### src/rtl/adder_sum_stage.sv
// Final prefix-adder stage: forms sum and flags from group G/P, then buffers
// results in a 2-entry queue so the consumer's ready never reaches back upstream.
`ifndef LEN_DATA
`define LEN_DATA 32
`endif

module adder_sum_carry (
  input  logic g,
  input  logic p,
  input  logic cin,
  output logic c
);
  assign c = g | (p & cin);
endmodule

module adder_sum_stage #(
  parameter int W = `LEN_DATA + 1
) (
  input  logic         clk,
  input  logic         rst_n,
  input  logic         in_valid,
  output logic         in_ready,
  input  logic [W-1:0] generate_in,
  input  logic [W-1:0] propogate_in,
  input  logic [W-1:0] half_sum_in,
  input  logic         carry_in,
  output logic         out_valid,
  input  logic         out_ready,
  output logic [W-1:0] sum_out,
  output logic [3:0]   flags_out
);
  typedef enum logic [1:0] {EMPTY = 2'd0, ONE = 2'd1, FULL = 2'd2} state_t;
  typedef struct packed {
    logic [3:0]   flags;
    logic [W-1:0] sum;
  } entry_t;

  logic [W:0]   c;
  logic [W-1:0] sum;
  entry_t       new_entry;

  // Group G/P already span [i:0], so every carry is one level from carry_in.
  assign c[0] = carry_in;
  for (genvar i = 0; i < W; i++) begin : g_carry
    adder_sum_carry u_carry (
      .g   (generate_in[i]),
      .p   (propogate_in[i]),
      .cin (carry_in),
      .c   (c[i+1])
    );
  end

  assign sum             = half_sum_in ^ c[W-1:0];
  assign new_entry.sum   = sum;
  assign new_entry.flags = {sum[W-1], ~|sum, c[W] ^ c[W-1], c[W]};

  state_t state_q, state_d;
  entry_t head_q, head_d, tail_q, tail_d;
  logic   in_ready_q;
  logic   push, pop;

  assign in_ready  = in_ready_q;
  assign out_valid = (state_q != EMPTY);
  assign sum_out   = head_q.sum;
  assign flags_out = head_q.flags;
  assign push      = in_valid & in_ready_q;
  assign pop       = out_valid & out_ready;

  always_comb begin
    state_d = state_q;
    head_d  = head_q;
    tail_d  = tail_q;
    case (state_q)
      EMPTY: if (push) begin
        state_d = ONE;
        head_d  = new_entry;
      end
      ONE: case ({push, pop})
        2'b10: begin state_d = FULL; tail_d = new_entry; end
        2'b01: state_d = EMPTY;
        2'b11: head_d = new_entry;
        default: ;
      endcase
      FULL: if (pop) begin
        state_d = ONE;
        head_d  = tail_q;
      end
      default: state_d = EMPTY;
    endcase
  end

  // in_ready is flopped from the next count so out_ready has no path to it.
  always_ff @(posedge clk or negedge rst_n) begin
    if (!rst_n) begin
      state_q    <= EMPTY;
      head_q     <= '0;
      tail_q     <= '0;
      in_ready_q <= 1'b1;
    end else begin
      state_q    <= state_d;
      head_q     <= head_d;
      tail_q     <= tail_d;
      in_ready_q <= (state_d != FULL);
    end
  end
endmodule

### config.mk
export PLATFORM = ihp-sg13g2
export DESIGN_NAME = adder_sum_stage
export DESIGN_NICKNAME = d
export VERILOG_FILES = /design/src/rtl/adder_sum_stage.sv
export SDC_FILE = /design/constraint.sdc
export NUM_CORES = 1
export LEC_CHECK = 0
export ABC_AREA = 1
export BUFFER_PORTS_ARGS = -buffer_cell sg13g2_buf_2
export CAP_MARGIN = 20
export CORE_MARGIN = 17
export CORE_UTILIZATION = 40
export CTS_CLUSTER_SIZE = 7
export DETAILED_ROUTE_END_ITERATION = 7
export PLACE_DENSITY = 0.76
export SYNTH_ARGS = -nofsm -noshare
export SYNTH_HDL_FRONTEND = slang
export SYNTH_SLANG_ARGS = --single-unit
### constraint.sdc
create_clock -name clk -period 2.18 [get_ports clk]
set_input_delay 0.218 -clock clk [delete_from_list [all_inputs] [get_ports clk]]
set_output_delay 0.218 -clock clk [all_outputs]
set_load 0.1 [all_outputs]
==> run metrics, run 1 <==
vias in the first global route 4018; PwrDens 668 nW/um^2; total die area 29000 sq um; Max Freq 717 MHz; share of cells above drive strength 1 0.263; Die Height 170 microns; n_taps 0; Syn Inst Count 479; critical path required time 2.38 ns; DRC 0; crit path from state_q[1]; final core area utilization 0.506; Final TNS setup 0 ns; Filler Cell Count 1051; Synth area leader dfrbpq_1; Worst EP arrival 1.60 ns; Power, Total 6.07 mW; gp weighted congestion 0.544; clock buffer depth 2; CTS Hold Buffers Added 0; most frequent cells after synthesis nand2_1, dfrbpq_1, a21oi_1; routed vias/inst 5.55; I/O Buffers 142; gr usage total 0.0781; final setup fails 0; slew at the pin closest to its max-slew limit 0.322 ns; Diodes inserted 0; Metal4 Routed Length 439 microns; largest delay contributor family on the critical path buffers and inverters; Vias 3694; cell area after synthesis 7440 sq um; HP Class primary input to async pin; critical path capture point type flip-flop; Die W 170 microns; max-cap violation count 0; DRT Pass-1 Iters 4; Antenna Nets Post-Route 0; Final #Nets 766; TritonCTS buffer count 17; failing checks max-fanout violations; Metal2 Routed Length 9180 microns; top post-synthesis cells by area dfrbpq_1, a21oi_1, nand2_1; CTS tree built; Slew HR 0.872; initial antenna violation count 0; syn avg cell area 15.5 sq um; Layout area overhead 22.3%; CP Depth 10; flop2flop setup slack 0.78 ns; clock skew 0.00345 ns; clk slew on worst S/H paths 0.03 ns; average wire per standard cell 24.6 microns; status complete, but fails checks; Final Hold Fails 0; H-tree levels 4; post-synth top area share 0.494; Clk Latency, worst-skew pair 0.33 ns; Yosys reg bits 75; Initial DRC Count 243; sequential area share after synthesis 0.494; warnings from Yosys 1; Hold WS 0.111 ns; Reg2Reg Depth 10; first-pass GRT wire length 25600 microns; Worst Setup Path Type flip-flop to flip-flop; worst-case vdd ir drop 0.00748 V; CP startpoint kind flip-flop; post-synth cell types 23; Final Cycle Share 0.640; Max Slew Vio Count 0; slowest cell delay on critical path 0.19 ns; Multi-input gate area 3070 sq um; I/O pins 143; GR Overflow Total 0; max-fanout violation count 1; fin crit period 1.40 ns; Initial Util 0.414; Register Area 3670 sq um; main flop type after synthesis dfrbpq_1; DP Wirelength 13600 microns; Metal3 wire length 6750 microns; Num Clock Sinks 75; Root Buffer buf_4; largest net degree at the start of global routing 17; CP Buf/Inv Count 5; count leader, synth nand2_1; post-CTS resize count 0; Slowest-stage cell, CP buf_1; final WL 16400 microns; Reg-to-Reg Start state_q[1]; crit path max fanout 8; Mapped Nets 583; FP Rows 35; Pleak 606 nW; Core Box Area 18000 sq um; crit-path cells inv_1 -> nor2_1 -> nand2_1 -> nand2_1 -> inv_2 -> buf_2 -> buf_1 -> buf_1 -> a21oi_1 -> a22oi_1; RR Endpoint sum_out[30]; RSZ-0062 raised after global routing no; post-CTS setup buffers 0
## worst max-delay path by stage
stage                              end  slack, ns
after floorplan           flags_out[2]       1.03
after global placement    flags_out[2]       0.70
after detailed placement  flags_out[2]       0.62
after CTS                  sum_out[28]       0.80
after global routing       sum_out[28]       0.63
final                      sum_out[30]       0.78
## through the flow
stage,std cells,setup WS (ns),instance area (sq um)
2_1_floorplan,479,1.03,7440
3_3_place_gp,643,0.698,8680
3_5_place_dp,643,0.620,8680
4_1_cts,665,0.795,9100
5_1_grt,665,0.627,9100
6_report,665,0.784,9100
## flip-flops by register name, indices dropped and copies added, names as in the netlist
register   count
sum_out       32
flags_out      4
state_q        2
tail_q        36
in_ready       1
## power by group
part	internal (mW)	switching, mW
Combinational	0.549	1.69
Sequential	2.71	0.214
Clock	0.559	0.356
Total	3.82	2.26
## layout make-up
cell class              instances  share of cell area
clock buffers                  17              0.0431
repair buffers                191               0.181
clock inverters                 5             0.00299
flip-flops and latches         75               0.404
multi-input cells             325               0.337
inverters                      52              0.0313
## worst register-to-register path, stage by stage (launching register included)
cell,delay [ns]
dfrbpq_1,0.17
inv_1,0.07
nor2_1,0.07
nand2_1,0.05
nand2_1,0.14
inv_2,0.10
buf_2,0.15
buf_1,0.19
buf_1,0.19
a21oi_1,0.06
a22oi_1,0.08
## routing by layer
| layer | vias to the layer above | share of wire | track usage |
|---|---|---|---|
| Metal5 | - | 0 | 0 |
| Metal4 | 0 | 0.027 | 0.000627 |
| Metal3 | 78 | 0.41 | 0.118 |
| Metal2 | 1630 | 0.56 | 0.203 |
| Metal1 | 1986 | - | - |
## kinds of logic (layout without fill, tap and decap cells)
| logic type | count (synthesis) | in the layout | share of synthesized area |
|---|---|---|---|
| and+or+nand+nor | 173 | 173 | 0.185 |
| DFF | 75 | 75 | 0.494 |
| AOI/OAI and AO/OA | 116 | 116 | 0.150 |
| muxes | 13 | 13 | 0.0317 |
| buffers and inverters | 79 | 265 | 0.0934 |
| xor gates and xnor gates | 23 | 23 | 0.0449 |
## cell usage in the layout, fill, tap and decap left out, drive strengths merged
cell / netlist / final
a21o: 7 / 7
a21oi: 73 / 73
a22oi: 23 / 23
buf: 27 / 208
dfrbpq: 75 / 75
inv: 52 / 57
mux2: 13 / 13
nand2: 93 / 93
nand2b: 8 / 8
nand3: 20 / 20
nand3b: 5 / 5
nor2: 46 / 46
nor2b: 1 / 1
o21ai: 13 / 13
xnor2: 21 / 21
xor2: 2 / 2
Power figures use the tool's default switching activity.
==> run 2: changes to the inputs <==
--- a/config.mk
+++ b/config.mk
@@ -5,14 +5,14 @@
 export SDC_FILE = /design/constraint.sdc
 export NUM_CORES = 1
 export LEC_CHECK = 0
-export ABC_AREA = 1
+export ABC_AREA = 0
 export BUFFER_PORTS_ARGS = -buffer_cell sg13g2_buf_2
 export CAP_MARGIN = 20
 export CORE_MARGIN = 17
 export CORE_UTILIZATION = 40
 export CTS_CLUSTER_SIZE = 7
 export DETAILED_ROUTE_END_ITERATION = 7
-export PLACE_DENSITY = 0.76
+export PLACE_DENSITY = 0.79
 export SYNTH_ARGS = -nofsm -noshare
 export SYNTH_HDL_FRONTEND = slang
 export SYNTH_SLANG_ARGS = --single-unit
==> constraint.sdc (replaced) <==
create_clock -name clk -period 1.2 [get_ports clk]
set_input_delay 0.12 -clock clk [delete_from_list [all_inputs] [get_ports clk]]
set_output_delay 0.12 -clock clk [all_outputs]
set_load 0.1 [all_outputs]
==> run 2 against run 1 <==
Against the previous run: sequential cell count stayed put; the flow still finishes with violations (max-fanout violations); core utilization is 3.9 points higher; sequential power is 85% higher; power is 88% higher; non-clock buffer count is 36 higher; critical path type is now primary input to flip-flop; register-to-register slack worse by 0.71 ns; via count is 4.8% lower; largest cell class unchanged; largest power group unchanged.
==> run metrics, run 2 <==
status complete, but fails checks; failing checks max-fanout violations; Yosys reg bits 75; most frequent cells in the layout buf_2, dfrbpq_1, a21oi_1, buf_1, nand2_1; Worst EP arrival 1.34 ns; critical path capture point type flip-flop; post-route cell area 9250 sq um; TritonCTS buffer count 17; Core Box Area 17000 sq um; Mapped Nets 497; Layout area overhead 31.5%; total die area 27800 sq um; Slew HR 0.902; count leader, synth dfrbpq_1; I/O pins 143; Die W 167 microns; Final Hold Fails 0; GR Overflow Total 0; Final TNS setup 0 ns; first-pass GRT wire length 25600 microns; gr usage total 0.0823; Final Cycle Share 0.941; top post-synthesis cells by area dfrbpq_1, a21oi_1, o21ai_1; Multi-input gate area 3040 sq um; Diodes inserted 0; routed vias/inst 5.71; DRC 0; combinational group share of total power 0.383; CTS tree built; Root Buffer buf_4; cell area after synthesis 7030 sq um; most frequent cells after synthesis dfrbpq_1, a21oi_1, nand2_1; Antenna Nets Post-Route 0; n_taps 0; Worst Setup Path Type primary input to flip-flop; final core area utilization 0.545; max-fanout violation count 1; Initial DRC Count 206; fin crit period 1.13 ns; HP Class primary input to async pin; DP Wirelength 14000 microns; crit path max fanout 7; Register Area 3670 sq um; gp weighted congestion 0.591; Pleak 546 nW; switch share 0.368; post-synth top area share 0.522; main flop type after synthesis dfrbpq_1; Power, Total 11.4 mW; Die Height 167 microns; vias in the first global route 3712; syn avg cell area 17.9 sq um; PwrDens 1240 nW/um^2; commonest non-fill, non-tap cell in the layout buf_2; max-cap violation count 0; initial antenna violation count 0; I/O Buffers 142; Syn Inst Count 393; Num Clock Sinks 75; Max Slew Vio Count 0; CP startpoint kind primary input; fin cells 616; Flop pwr share 0.472; Vias 3516; share of cells above drive strength 1 0.325; placed cell area 8770 sq um; final worst slack 0.0703 ns; Synth area leader dfrbpq_1; worst slack, placed -0.149 ns; Max Freq 885 MHz; max FFs per register 36; slew at the pin closest to its max-slew limit 0.245 ns; sequential area share after synthesis 0.522; clock skew 0.00346 ns; DRT Pass-1 Iters 4; final WL 16700 microns; Switch Pwr 4.21 mW; critical path required time 1.41 ns; Internal 7.22 mW; register name with the most flops tail_q; largest net degree at the start of global routing 17; Clk pwr share 0.146; final setup fails 0; post-synth cell types 26; worst-case vdd ir drop 0.0134 V; warnings from Yosys 1; Initial Util 0.415; Clk Latency, worst-skew pair 0.33 ns; clk slew on worst S/H paths 0.03 ns; Final #Nets 717; Filler Cell Count 939; clock buffer depth 2; average wire per standard cell 27.2 microns; H-tree levels 4; FP Rows 34; Hold WS 0.0554 ns; Placed Cells 593
-- run 2: cell type report --
class,instances,share of cell area
multi-input combinational,288,0.329
timing repair buffer,227,0.225
sequential,75,0.397
clock inverter,5,0.00294
clock buffer,17,0.0424
inverter,4,0.00294
-- run 2: cell families after synthesis --
kind of cell | count (synthesis) | share of synthesized area
mux | 25 | 0.0645
buf+inv | 30 | 0.0464
flops | 75 | 0.522
xor+xnor | 37 | 0.0764
simple gates | 106 | 0.129
compound gates | 120 | 0.161
-- run 2: critical path: stages --
cell and delay [ns]:
dlygate4sd3_1 0.36, buf_2 0.10, nor2_1 0.12, buf_1 0.11
and2_2 0.16, buf_2 0.17, mux2_1 0.19
-- run 2: repair_timing --
| action | 4_1_cts | 5_1_grt |
|---|---|---|
| endpoints found under the hold margin | 3 | 0 |
| resized for setup | 0 | 13 |
| setup endpoints to repair | 0 | 56 |
| hold buffers | 1 | 0 |
| setup buffers | 0 | 0 |
-- run 2: worst paths after layout --
path	from	endpoint	slack, ns	cells after the start
max	out_ready	tail_q[7]	0.07	7
min	rst_n	sum_out[8]	0.06	1
max reg2reg	state_q[0]	tail_q[7]	0.07	6
min reg2reg	sum_out[4]	sum_out[4]	0.28	2
max in group asynchronous	rst_n	tail_q[1]	0.72	3
min in group clk	generate_in[32]	tail_q[33]	0.06	3
-- run 2: per-layer routing --
| layer | vias up | wire length [microns] | GRT usage |
|---|---|---|---|
| Metal1 | 1846 | - | - |
| Metal2 | 1607 | 8990 | 0.208 |
| Metal3 | 63 | 7290 | 0.130 |
| Metal4 | 0 | 462 | 0 |
| Metal5 | - | 0 | 0 |
-- run 2: power groups by stage --
stage	sequential [mW]	combinational, mW	clock, mW
final	5.39	4.37	1.66
after detailed placement	5.42	4.35	0
after floorplan	7.23	1.34	0
after CTS	5.39	4.36	1.70
after global placement	5.37	4.26	0
after global routing	5.49	4.65	1.80
==> run 3: changes to the inputs <==
--- a/config.mk
+++ b/config.mk
@@ -12,7 +12,7 @@
 export CORE_UTILIZATION = 40
 export CTS_CLUSTER_SIZE = 7
 export DETAILED_ROUTE_END_ITERATION = 7
-export PLACE_DENSITY = 0.79
+export PLACE_DENSITY_LB_ADDON = 0.08
 export SYNTH_ARGS = -nofsm -noshare
 export SYNTH_HDL_FRONTEND = slang
 export SYNTH_SLANG_ARGS = --single-unit
==> run 3 against run 2 <==
Against the previous run: die area did not move; cell count rose by 0.97%; first-iteration DRC count fell by 45%; largest power group unchanged; count of clock-buffer cells in the layout did not move; sequential cell count did not move; design area rose by 0.49%; power fell by 0.20%; critical path depth rose by 3; global-route usage fell by 0.20 points; register-to-register slack improved by 0.02 ns; hold slack got worse by 0.0074 ns; the flow still finishes with violations (max-fanout violations); sequential share of layout area fell by 0.19 points.
==> run metrics, run 3 (synthesis results as in run 2) <==
status complete, but fails checks; failing checks max-fanout violations; routed vias/inst 5.46; n_taps 0; worst-case vdd ir drop 0.0111 V; share of cells above drive strength 1 0.322; GR Overflow Total 0; final WL 16100 microns; TritonCTS buffer count 17; average wire per standard cell 25.9 microns; DP Wirelength 13300 microns; vias in the first global route 3752; max-fanout violation count 1; crit path max fanout 8; Slew HR 0.905; Antenna Nets Post-Route 0; DRT Pass-1 Iters 4; Filler Cell Count 982; final core area utilization 0.548; slew at the pin closest to its max-slew limit 0.238 ns; I/O Buffers 142; final worst slack 0.0924 ns; Final #Nets 723; Initial DRC Count 114; Worst EP arrival 1.31 ns; Worst Setup Path Type primary input to flip-flop; CP startpoint kind primary input; gr usage total 0.0803; HP Class primary input to async pin; critical path capture point type flip-flop; Die W 167 microns; Hold WS 0.0480 ns; Core Box Area 17000 sq um; Final Cycle Share 0.923; fin crit period 1.11 ns; total die area 27800 sq um; Clk Latency, worst-skew pair 0.33 ns; worst slack, placed -0.202 ns; clock buffer depth 2; Die Height 167 microns; CTS tree built; Diodes inserted 0; Layout area overhead 32.1%; Max Slew Vio Count 0; Root Buffer buf_4; clk slew on worst S/H paths 0.03 ns; Final Hold Fails 0; final setup fails 0; FP Rows 34; max-cap violation count 0; critical path required time 1.40 ns; Max Freq 903 MHz; H-tree levels 4; gp weighted congestion 0.570; Num Clock Sinks 75; clock skew 0.00426 ns; commonest non-fill, non-tap cell in the layout buf_2; most frequent cells in the layout buf_2, dfrbpq_1, buf_1; Vias 3398; DRC 0; max FFs per register 36; first-pass GRT wire length 25000 microns; I/O pins 143; largest net degree at the start of global routing 17; register name with the most flops tail_q; initial antenna violation count 0; PwrDens 1230 nW/um^2; Pleak 535 nW; RSZ-0062 raised after global routing no; Initial Util 0.415
## run 3: path summary, 6_finish.rpt
| check | endpoint | cells past startpoint | slack [ns] | from |
|---|---|---|---|---|
| worst max-delay path | sum_out[12] | 10 | 0.09 | out_ready |
| worst min-delay path | sum_out[3] | 1 | 0.05 | rst_n |
| worst max register to register | sum_out[12] | 9 | 0.09 | state_q[0] |
| worst min register to register | sum_out[17] | 2 | 0.28 | sum_out[17] |
| max in group asynchronous | tail_q[24] | 3 | 0.74 | rst_n |
| min in group clk | tail_q[33] | 3 | 0.05 | generate_in[32] |
## run 3: stage by stage
step / setup TNS, ns / std cells / total power, mW / cell area [sq um]
floorplan: 0 / 393 / 8.57 / 7040
global placement: -0.309 / 599 / 9.71 / 8830
detailed placement: -0.358 / 599 / 9.77 / 8830
CTS: 0 / 622 / 11.5 / 9270
global route: 0 / 622 / 11.9 / 9290
finish: 0 / 622 / 11.4 / 9290
## run 3: report_power, final
part	internal (mW)	switching (mW)
combinational	1.22	3.13
clock	1.02	0.676
sequential	5.00	0.363
total	7.24	4.17
## run 3: area by class of cell
type	instances	area (sq um)	area share
Multi-Input combinational cell	288	3040	0.327
Inverter	4	27.2	0.00293
Clock inverter	5	27.2	0.00293
Clock buffer	17	392	0.0422
Sequential cell	75	3670	0.395
Timing Repair Buffer	233	2130	0.229
## run 3: critical path: stages
cell	delay (ns)
dlygate4sd3_1	0.36
buf_2	0.10
nor2_2	0.10
nor3_1	0.08
a21oi_2	0.09
buf_8	0.11
buf_2	0.10
buf_2	0.13
nand2_1	0.07
o21ai_1	0.05
## run 3: metal layers
metal | track usage | wire length [microns] | vias to the layer above
Metal3 | 0.134 | 7580 | 18
Metal4 | 0.000493 | 110 | 0
Metal5 | 0 | 0 | -
Metal1 | - | - | 1863
Metal2 | 0.194 | 8430 | 1517
## run 3: timing repair
| action | CTS | global route |
|---|---|---|
| hold endpoints to repair | 3 | 0 |
| resized for setup | 1 | 6 |
| hold buffers | 1 | 0 |
| setup buffers | 0 | 0 |
| setup endpoints to repair | 1 | 28 |
